[src/rtl/uart_tx.sv]
// uart_tx: FIFO-fed UART transmitter (start bit, LSB-first data, one stop bit)
module uart_tx #(
    parameter int DataBitsSize = 8,
    parameter int ClksPerBit   = 434
) (
    input  logic                    clk,
    input  logic                    rst,
    input  logic                    tx_en,
    input  logic [DataBitsSize-1:0] fifo_q,
    input  logic                    fifo_empty,
    output logic                    fifo_read_ack,
    output logic                    tx,
    output logic                    busy
);
    localparam int CW = $clog2(ClksPerBit);
    localparam int BW = (DataBitsSize > 1) ? $clog2(DataBitsSize) : 1;
    localparam logic [CW-1:0] BAUD_LAST = CW'(ClksPerBit - 1);
    localparam logic [BW-1:0] BIT_LAST = BW'(DataBitsSize - 1);
    typedef enum logic [2:0] {IDLE, LOAD, START, DATA, STOP} state_t;
    state_t                  state_q, state_d;
    logic [CW-1:0]           baud_q, baud_d;
    logic [BW-1:0]           bit_q, bit_d;
    logic [DataBitsSize-1:0] shift_q, shift_d;
    logic                    tx_q, tx_d;
    logic                    baud_done, can_start;
    assign baud_done     = baud_q == BAUD_LAST;
    assign can_start     = tx_en && !fifo_empty;
    assign fifo_read_ack = state_q == LOAD;
    assign busy          = state_q != IDLE;
    assign tx            = tx_q;
    // Next state, counters and shift register; tx is precomputed from the next state so it leaves a flop
    always_comb begin
        state_d = state_q;
        baud_d  = baud_q;
        bit_d   = bit_q;
        shift_d = shift_q;
        case (state_q)
            IDLE:  state_d = can_start ? LOAD : IDLE;
            LOAD: begin
                state_d = START;
                shift_d = fifo_q;
            end
            START: begin
                baud_d  = baud_done ? '0 : baud_q + 1'b1;
                bit_d   = '0;
                state_d = baud_done ? DATA : START;
            end
            DATA: begin
                baud_d = baud_done ? '0 : baud_q + 1'b1;
                if (baud_done) begin
                    shift_d = shift_q >> 1;
                    bit_d   = (bit_q == BIT_LAST) ? '0 : bit_q + 1'b1;
                    state_d = (bit_q == BIT_LAST) ? STOP : DATA;
                end
            end
            STOP: begin
                baud_d  = baud_done ? '0 : baud_q + 1'b1;
                state_d = !baud_done ? STOP : can_start ? LOAD : IDLE;
            end
            default: begin
                state_d = IDLE;
                baud_d  = '0;
                bit_d   = '0;
            end
        endcase
        tx_d = (state_d == START) ? 1'b0 : (state_d == DATA) ? shift_d[0] : 1'b1;
    end
    // State register; reset drops any frame in flight and returns the line to idle-high
    always_ff @(posedge clk) begin
        if (rst) begin
            state_q <= IDLE;
            baud_q  <= '0;
            bit_q   <= '0;
            shift_q <= '0;
            tx_q    <= 1'b1;
        end else begin
            state_q <= state_d;
            baud_q  <= baud_d;
            bit_q   <= bit_d;
            shift_q <= shift_d;
            tx_q    <= tx_d;
        end
    end
endmodule

[config.mk]
export PLATFORM = ihp-sg13g2
export DESIGN_NAME = uart_tx
export DESIGN_NICKNAME = d
export VERILOG_FILES = /design/src/rtl/uart_tx.sv
export SDC_FILE = /design/constraint.sdc
export NUM_CORES = 1
export LEC_CHECK = 0
export ABC_CLOCK_PERIOD_IN_PS = 1400
export BUFFER_PORTS_ARGS = -buffer_cell sg13g2_buf_4
export CELL_PAD_IN_SITES_DETAIL_PLACEMENT = 2
export CELL_PAD_IN_SITES_GLOBAL_PLACEMENT = 2
export CORE_MARGIN = 22
export CORE_UTILIZATION = 38
export DETAILED_ROUTE_END_ITERATION = 12
export GPL_TIMING_DRIVEN = 0
export PLACE_DENSITY = 0.83
export SLEW_MARGIN = 0
export SYNTH_ARGS = -nofsm -noshare
export SYNTH_HDL_FRONTEND = slang
export SYNTH_SLANG_ARGS = --single-unit
[constraint.sdc]
create_clock -name clk -period 1.4 [get_ports clk]
set_clock_uncertainty 0.05 [all_clocks]
set_input_delay 0.07 -clock clk [delete_from_list [all_inputs] [get_ports clk]]
set_output_delay 0.07 -clock clk [all_outputs]
set_load 0.01 [all_outputs]
==> results.ini, run 1 <==
[clocking]
clockRootBuffer = buf_4
cts_max_level = 2
clk_pin_slew_ns = 0.05
cts_buffer_depth = 2
clock-sinks = 24
clk_latency_ns = 0.19
cts_tree = done
numCtsBuffers = 5

[yosys]
synth_top_cells_by_count = 24 x dfrbpq_1, 16 x nor2_1, 14 x inv_1, 14 x o21ai_1, 11 x nand2_1
yosys.area_share.simple_pct = 24.1
synth_cells = 157
yosysMostFrequentCell = dfrbpq_1
synth_compound_area_share_pct = 17.9
yosysSeqAreaShare_pct = 48.4
yosysTopAreaCellShare_pct = 48.4
synth_top_area_cell = dfrbpq_1
synth.distinct_cells = 29
synthTopCellsByArea = dfrbpq_1 48%, a221oi_1 6.0%, o21ai_1 5.2%
synthMuxAreaShare_pct = 0.747
synth_area_per_cell_sq_um = 15.5
ys_seq_elements = 24
yosys_warnings = 1
synth_top_flop_cell = dfrbpq_1
synth-xor-area-share_pct = 3.58
synthesis.area_sq_um = 2430
synth_comb_area_leader = simple AND/OR/NAND/NOR gates

[sta]
setup_viol = 0
slew_violations = 0
finalCritPeriodShare_pct = 90.6
tightest_slew_ns = 0.258
max_freq_mhz = 789
setup_ws_ns = 0.132
hold_viol = 0
period_needed_ns = 1.27
setup-tns-final_ns = 0
rsz0062_at_grt = no
maxSlewHeadroom_pct = 89.7
drv_fanout = 0

[drt]
wl_per_cell_um = 25.1
wirelength_um = 5290
via_per_inst = 5.95
dr_total_vias = 1256
ant_nets = 0
first_pass_iters = 4
drc_errors = 0
drt_iter0_drc = 56

[floorplanning]
tapCellCount = 0
fp.dieH_um = 124
ios = 15
start_util_pct = 40.3
die_w_um = 124
rows = 20
dieArea_sq_um = 15400
core_area_sq_um = 6020

[power]
peakVddDrop_v = 0.00355
p_leak_nw = 195
powerDensity_nw_per_um2 = 447

[critical_path]
cp-start-kind = flip-flop
required_ns = 1.40
cp.arrival_ns = 1.27
endpoint_kind = flip-flop
path_class = flip-flop to flip-flop
crit_fanout = 7

[grt]
grt_antenna_before_repair = 0
gr-total-overflow = 0
grt_pass1_vias = 1388
grt_start_max_net_pins = 9
grt_pass1_wl_um = 8490
grt_usage_pct = 4.81

[cells_and_area]
area_delta_synth_final_pct = 22.4
layout.nets = 225
n_antenna_cell = 0
drive_above_1_share_pct = 13.7
fin_cells = 211
fillers = 419

[run_status]
outcome = finished, final reports clean

[flow_run]
maxCapViolCount = 0

[place]
post-place-ws_ns = -0.0126
gp_congestion = 0.498
port_buffers = 14
place_inst = 199
dp_hpwl_um = 4170

[min_path]
hold_path_class = primary input to flip-flop

## stage by stage
| step | total power (W) | instance area, sq um | utilization [%] | hold slack, ns |
|---|---|---|---|---|
| 2_1_floorplan | 0.00101 | 2600 | - | 0.153 |
| 3_3_place_gp | 0.00105 | 2800 | 46.5 | 0.232 |
| 3_5_place_dp | 0.00106 | 2840 | 47.1 | 0.241 |
| 4_1_cts | 0.00134 | 2910 | 48.3 | 0.0340 |
| 5_1_grt | 0.00138 | 2970 | 49.4 | 0.0322 |
| 6_report | 0.00133 | 2970 | 49.4 | 0.0397 |
## final cells by class
type	count	area (sq um)	share of cell area (%)
flip-flops and latches	24	1180	39.5
multi-input cells	112	1130	38.1
repair buffers	26	298	10.0
tie cells	24	174	5.86
inverters	14	76.2	2.56
clock buffers	5	72.6	2.44
plain buffers	6	43.5	1.46
## repair_timing
action	CTS	global route
pin swaps	0	2
hold buffers	0	0
resized for setup	1	4
endpoints found under the setup margin	2	14
setup buffers	0	7
## report_power, final
part	switching, W	internal, W
Combinational	0.0000568	0.0000407
Sequential	0.00000843	0.000945
Clock	0.000145	0.000132
## final timing paths
kind | startpoint | to | slack [ns] | cells after the start
worst max-delay path | baud_q[7] | shift_q[4] | 0.13 | 6
worst min-delay path | fifo_q[1] | shift_q[1] | 0.04 | 3
worst max register to register | baud_q[7] | shift_q[4] | 0.13 | 6
worst min register to register | shift_q[1] | shift_q[1] | 0.25 | 2
## per-layer routing
| layer | up-vias | routed length (um) | GRT usage [%] |
|---|---|---|---|
| Metal1 | 656 | - | - |
| Metal4 | 0 | 120 | 0 |
| Metal5 | - | 0 | 0 |
| Metal2 | 581 | 2960 | 12.3 |
| Metal3 | 19 | 2220 | 7.55 |
## logic make-up after synthesis
logic type             Yosys count
AND/OR/NAND/NOR                 65
AO/OA/AOI/OAI                   40
XOR/XNOR                         6
flip-flops                      24
multiplexers                     1
other                            1
buffers and inverters           20
## cell usage in the layout (no fill, tap or decap), drive strengths merged, types with 3 or more instances in the layout
cell / instances
nor3: 5
tiehi: 24
a21o: 3
nand2b: 6
nor2b: 3
dfrbpq: 24
a221oi: 10
inv: 14
and2: 3
a21oi: 10
buf: 37
o21ai: 14
a22oi: 3
nand2: 13
xor2: 4
nand3: 8
nor2: 16
## worst max-delay path, stage by stage (launching register included)
cell      delay (ns)
dfrbpq_1        0.21
nand2_1         0.10
nor4_2          0.13
buf_2           0.14
nand2_2         0.12
a21o_2          0.21
a221oi_1        0.17
## sequential cells by signal, indices dropped and copies added (netlist names)
name and cells:
baud_q 9, shift_q 8, bit_q 3, state_q 3, tx 1
(Power assumes the default switching activity.)
==> run 2, diff against run 1 <==
--- a/config.mk
+++ b/config.mk
@@ -7,13 +7,11 @@
 export LEC_CHECK = 0
 export ABC_CLOCK_PERIOD_IN_PS = 1400
 export BUFFER_PORTS_ARGS = -buffer_cell sg13g2_buf_4
-export CELL_PAD_IN_SITES_DETAIL_PLACEMENT = 2
-export CELL_PAD_IN_SITES_GLOBAL_PLACEMENT = 2
 export CORE_MARGIN = 22
-export CORE_UTILIZATION = 38
+export CORE_UTILIZATION = 58
 export DETAILED_ROUTE_END_ITERATION = 12
 export GPL_TIMING_DRIVEN = 0
-export PLACE_DENSITY = 0.83
+export PLACE_DENSITY = 0.84
 export SLEW_MARGIN = 0
 export SYNTH_ARGS = -nofsm -noshare
 export SYNTH_HDL_FRONTEND = slang
==> results.ini, run 2 (synthesis gave the netlist of run 1 again) <==
[cells_and_area]
area_delta_synth_final_pct = 20.1  ; was 22.4%
post-route-util_pct = 75.0  ; was 49.4%
largest_reg_flops = 9  ; unchanged
drive_above_1_share_pct = 14.0  ; was 13.7%
layout.nets = 221  ; was 225
fin_cells = 207  ; was 211
n_antenna_cell = 0  ; unchanged
final_cell_mix = 24 x dfrbpq_1, 24 x tiehi  ; was 24 x dfrbpq_1, 24 x tiehi, 19 x buf_4
regMostFlops = baud_q  ; unchanged
top_regs = baud_q x9, shift_q x8  ; unchanged

[min_path]
hold-path-cell-count = 3  ; unchanged
hold_end = shift_q[4]  ; was shift_q[1]
hold_path_class = primary input to flip-flop  ; unchanged
hp-start = fifo_q[4]  ; was fifo_q[1]

[critical_path]
crit_fanout = 7  ; unchanged
cp-start-kind = flip-flop  ; unchanged
required_ns = 1.41  ; was 1.40 ns
endpoint_kind = flip-flop  ; unchanged
rrSetupSlack_ns = 0.13  ; about the same
path_class = flip-flop to flip-flop  ; unchanged
reg2reg_to = shift_q[6]  ; was shift_q[4]
worstReg2RegStart = baud_q[7]  ; unchanged
reg2regPathDepth = 5  ; was 6
cp.arrival_ns = 1.28  ; was 1.27 ns

[power]
total_power_w = 0.00124  ; was 0.00133 W
p_leak_nw = 74.4  ; was 195 nW
pwr-share-clk_pct = 16.2  ; was 20.9%
seqPwrFrac_pct = 76.2  ; was 71.8%
switchingPower_w = 0.000193  ; was 0.000210 W
powerDensity_nw_per_um2 = 427  ; was 447 nW/um^2
combPwrFrac_pct = 7.7  ; was 7.3%
peakVddDrop_v = 0.00410  ; was 0.00355 V
switching_share_pct = 15.5  ; was 15.8%
p_int_w = 0.00105  ; was 0.00112 W

[grt]
grt_start_max_net_pins = 9  ; unchanged
grt_pass1_vias = 1212  ; was 1388
grt_pass1_wl_um = 6980  ; was 8490 um
grt_antenna_before_repair = 0  ; unchanged
grt_usage_pct = 5.19  ; was 4.81%
gr-total-overflow = 0  ; unchanged

[floorplanning]
die_w_um = 109  ; was 124 um
ios = 15  ; unchanged
rows = 16  ; was 20
core_area_sq_um = 3890  ; was 6020 sq um
tapCellCount = 0  ; unchanged
fp.dieH_um = 109  ; was 124 um
dieArea_sq_um = 11800  ; was 15400 sq um
start_util_pct = 62.5  ; was 40.3%

[place]
dp_hpwl_um = 3430  ; was 4170 um
port_buffers = 14  ; unchanged
gp_congestion = 0.493  ; was 0.498
place_inst = 199  ; unchanged

[clocking]
clk_pin_slew_ns = 0.07  ; was 0.05 ns
clockRootBuffer = buf_2  ; was buf_4
postCtsHoldBufs = 0  ; unchanged
clock-sinks = 24  ; unchanged
cts_max_level = 2  ; unchanged
cts_tree = done  ; unchanged
clk_latency_ns = 0.20  ; was 0.19 ns
numCtsBuffers = 5  ; unchanged
cts_buffer_depth = 2  ; unchanged

[sta]
drv_fanout = 0  ; unchanged
slew_violations = 0  ; unchanged
tightest_slew_ns = 0.291  ; was 0.258 ns
rsz0062_at_grt = no  ; unchanged
hold_viol = 0  ; unchanged
max_freq_mhz = 788  ; was 789 MHz
period_needed_ns = 1.27  ; about the same
finalCritPeriodShare_pct = 90.6  ; about the same
setup_viol = 0  ; unchanged
setup-tns-final_ns = 0  ; unchanged
maxSlewHeadroom_pct = 88.4  ; was 89.7%

[drt]
drc_errors = 0  ; unchanged
route.metal3.wl_um = 1840  ; was 2220 um
drt_iter0_drc = 107  ; was 56
wl_per_cell_um = 21.1  ; was 25.1 um
dr_total_vias = 1229  ; was 1256
first_pass_iters = 4  ; unchanged
ant_nets = 0  ; unchanged
via_per_inst = 5.94  ; was 5.95
wl_metal2_um = 2400  ; was 2960 um
wl_metal4_um = 114  ; was 120 um
wirelength_um = 4360  ; was 5290 um

[run_status]
outcome = finished, final reports clean  ; unchanged

[flow_run]
maxCapViolCount = 0  ; unchanged

-- run 2: changes by cell type in the layout (fill, tap and decap cells not counted), sizes merged --
| cell | delta |
|---|---|
| buf | -4 |
-- run 2: power groups by stage --
stage	logic (W)	registers [W]	clock network, W
after floorplan	0.0000517	0.000963	0
after global placement	0.0000868	0.000964	0
after detailed placement	0.0000918	0.000965	0
after CTS	0.0000922	0.000947	0.000211
after global routing	0.000104	0.000946	0.000235
final	0.0000954	0.000948	0.000202
-- run 2: metal layers --
| metal | vias up | global-route usage (%) | share of wire (%) |
|---|---|---|---|
| Metal5 | - | 0 | 0.23 |
| Metal3 | 30 | 7.58 | 42 |
| Metal1 | 648 | - | - |
| Metal4 | 2 | 0 | 2.6 |
| Metal2 | 549 | 14.0 | 55 |
-- run 2: repair_timing --
| item | 4_1_cts | 5_1_grt |
|---|---|---|
| resized for setup | 0 | 5 |
| setup buffers | 0 | 3 |
| endpoints found under the setup margin | 0 | 15 |
-- run 2: worst max-delay path: stages, from the launching register on --
cell      delay [ns]
dfrbpq_1        0.22
nand2_1         0.09
nor4_2          0.20
nand2_2         0.18
a21o_2          0.22
a221oi_1        0.18
-- run 2: layout make-up --
class / count / area (sq um)
sequential: 24 / 1180
multi-input combinational: 112 / 1130
buffer: 6 / 43.5
tie: 24 / 174
clock buffer: 5 / 45.4
inverter: 14 / 76.2
fill: 178 / 973
timing repair buffer: 22 / 269
-- run 2: through the flow --
stage	cell area, sq um	hold WS [ns]	setup slack (ns)
after CTS	2880	0.0224	0.0487
after global routing	2920	0.0183	0.0404
after floorplan	2600	0.153	0.301
after global placement	2800	0.233	0.101
after detailed placement	2840	0.243	0.0637
final	2920	0.0308	0.131
-- run 2: worst max path at each step --
stage,to,from
2_1_floorplan,shift_q[1],baud_q[4]
3_3_place_gp,shift_q[5],baud_q[4]
3_5_place_dp,shift_q[6],baud_q[4]
4_1_cts,shift_q[6],baud_q[5]
5_1_grt,bit_q[0],state_q[1]
6_report,shift_q[6],baud_q[7]
==> run 3, diff against run 2 <==
--- a/config.mk
+++ b/config.mk
@@ -11,6 +11,7 @@
 export CORE_UTILIZATION = 58
 export DETAILED_ROUTE_END_ITERATION = 12
 export GPL_TIMING_DRIVEN = 0
+export HOLD_SLACK_MARGIN = 0.05
 export PLACE_DENSITY = 0.84
 export SLEW_MARGIN = 0
 export SYNTH_ARGS = -nofsm -noshare
==> results.ini, run 3 (synthesis gave the netlist of run 1 again) <==
[clocking]
numCtsBuffers = 5  ; unchanged
clockRootBuffer = buf_2  ; unchanged
clock-sinks = 24  ; unchanged
cts_max_level = 2  ; unchanged
clk_pin_slew_ns = 0.07  ; about the same
clk_latency_ns = 0.20  ; about the same
cts_tree = done  ; unchanged
cts_buffer_depth = 2  ; unchanged

[power]
switching_share_pct = 15.7  ; was 15.5%
seqPwrFrac_pct = 75.1  ; was 76.2%
peakVddDrop_v = 0.00410  ; about the same
pwr-share-clk_pct = 16.1  ; was 16.2%
p_leak_nw = 68.9  ; was 74.4 nW
switchingPower_w = 0.000198  ; was 0.000193 W
powerDensity_nw_per_um2 = 414  ; was 427 nW/um^2
combPwrFrac_pct = 8.7  ; was 7.7%
p_int_w = 0.00106  ; was 0.00105 W

[drt]
drt_iter0_drc = 151  ; was 107
wirelength_um = 4530  ; was 4360 um
wl_metal2_um = 2450  ; was 2400 um
route.metal3.wl_um = 1880  ; was 1840 um
ant_nets = 0  ; unchanged
wl_metal4_um = 205  ; was 114 um
top_layer = Metal4  ; was Metal5
via_per_inst = 6.02  ; was 5.94
dr_total_vias = 1295  ; was 1229
first_pass_iters = 4  ; unchanged
wl_per_cell_um = 21.1  ; about the same
drc_errors = 0  ; unchanged

[grt]
grt_usage_pct = 5.37  ; was 5.19%
gr-total-overflow = 0  ; unchanged
grt_pass1_vias = 1240  ; was 1212
grt_antenna_before_repair = 0  ; unchanged
grt_start_max_net_pins = 9  ; unchanged
grt_pass1_wl_um = 7240  ; was 6980 um

[sta]
maxSlewHeadroom_pct = 89.0  ; was 88.4%
hold_viol = 0  ; unchanged
max_freq_mhz = 775  ; was 788 MHz
finalCritPeriodShare_pct = 92.1  ; was 90.6%
setup_ws_ns = 0.110  ; was 0.131 ns
slew_violations = 0  ; unchanged
holdWs_ns = 0.140  ; was 0.0308 ns
drv_fanout = 0  ; unchanged
rsz0062_at_grt = no  ; unchanged
setup_viol = 0  ; unchanged
period_needed_ns = 1.29  ; was 1.27 ns
setup-tns-final_ns = 0  ; unchanged
tightest_slew_ns = 0.277  ; was 0.291 ns

[floorplanning]
core_area_sq_um = 3890  ; unchanged
fp.dieH_um = 109  ; unchanged
ios = 15  ; unchanged
dieArea_sq_um = 11800  ; unchanged
die_w_um = 109  ; unchanged
start_util_pct = 62.5  ; unchanged
tapCellCount = 0  ; unchanged
rows = 16  ; unchanged

[cells_and_area]
multiInputGateArea_sq_um = 1130  ; unchanged
n_antenna_cell = 0  ; unchanged
final-seq-area_sq_um = 1180  ; unchanged
regMostFlops = baud_q  ; unchanged
top_regs = baud_q x9, shift_q x8  ; unchanged
fillers = 170  ; was 178
post-route-util_pct = 78.4  ; was 75.0%
layout.nets = 229  ; was 221
area_delta_synth_final_pct = 25.5  ; was 20.1%
final_cell_mix = 24 x dfrbpq_1, 24 x tiehi  ; unchanged
largest_reg_flops = 9  ; unchanged
drive_above_1_share_pct = 13.5  ; was 14.0%

[place]
gp_congestion = 0.493  ; unchanged
port_buffers = 14  ; unchanged
post-place-ws_ns = 0.0637  ; unchanged
dp_hpwl_um = 3430  ; unchanged

[min_path]
hold_path_class = primary input to flip-flop  ; unchanged

[critical_path]
path_class = flip-flop to flip-flop  ; unchanged
endpoint_kind = flip-flop  ; unchanged
required_ns = 1.41  ; about the same
cp.arrival_ns = 1.30  ; was 1.28 ns
crit_fanout = 7  ; unchanged
cp-start-kind = flip-flop  ; unchanged

[flow_run]
maxCapViolCount = 0  ; unchanged

[run_status]
outcome = finished, final reports clean  ; unchanged

## run 3: changes by cell type in the layout (fill, tap and decap cells not counted)
| cell | previous run | this run |
|---|---|---|
| dlygate4sd3_1 | 0 | 8 |
## run 3: metal layers
| layer | vias up | track usage (%) |
|---|---|---|
| Metal1 | 665 | - |
| Metal2 | 577 | 14.7 |
| Metal3 | 53 | 7.70 |
| Metal4 | 0 | 0 |
| Metal5 | - | 0 |
## run 3: area by class of cell
type	instances	share of cell area [%]
plain buffers	6	1.43
clock buffers	5	1.49
inverters	14	2.50
multi-input cells	112	37.2
flip-flops and latches	24	38.6
tie cells	24	5.71
repair buffers	30	13.1
## run 3: power by group through the flow
stage                     combinational, W  clock, W  sequential [W]
after detailed placement         0.0000918         0        0.000965
final                             0.000110  0.000204        0.000948
after global placement           0.0000868         0        0.000964
after CTS                         0.000105  0.000211        0.000947
after global routing              0.000120  0.000235        0.000946
after floorplan                  0.0000517         0        0.000963
## run 3: worst paths after layout
| check | startpoint | endpoint | slack (ns) | depth (start not counted) |
|---|---|---|---|---|
| setup / recovery | baud_q[7] | shift_q[6] | 0.11 | 5 |
| hold / removal | fifo_q[0] | shift_q[0] | 0.14 | 5 |
| setup reg to reg | baud_q[7] | shift_q[6] | 0.11 | 5 |
| hold reg to reg | shift_q[4] | shift_q[3] | 0.26 | 2 |
## run 3: worst max-delay path, stage by stage, from the launching register on
cell,delay [ns]
dfrbpq_1,0.22
nand2_1,0.09
nor4_2,0.20
nand2_2,0.19
a21o_2,0.22
a221oi_1,0.18
## run 3: per-stage QoR
stage               area [sq um]  total power (W)  instances
floorplan                   2600          0.00101        180
global placement            2800          0.00105        194
detailed placement          2840          0.00106        199
CTS                         3000          0.00126        211
global route                3050          0.00130        215
finish                      3050          0.00126        215
## run 3: what timing repair did
item | in CTS | in global routing
setup buffers | 0 | 3
endpoints found under the setup margin | 0 | 15
resized for setup | 0 | 5
endpoints found under the hold margin | 7 | 1
hold buffers | 7 | 1
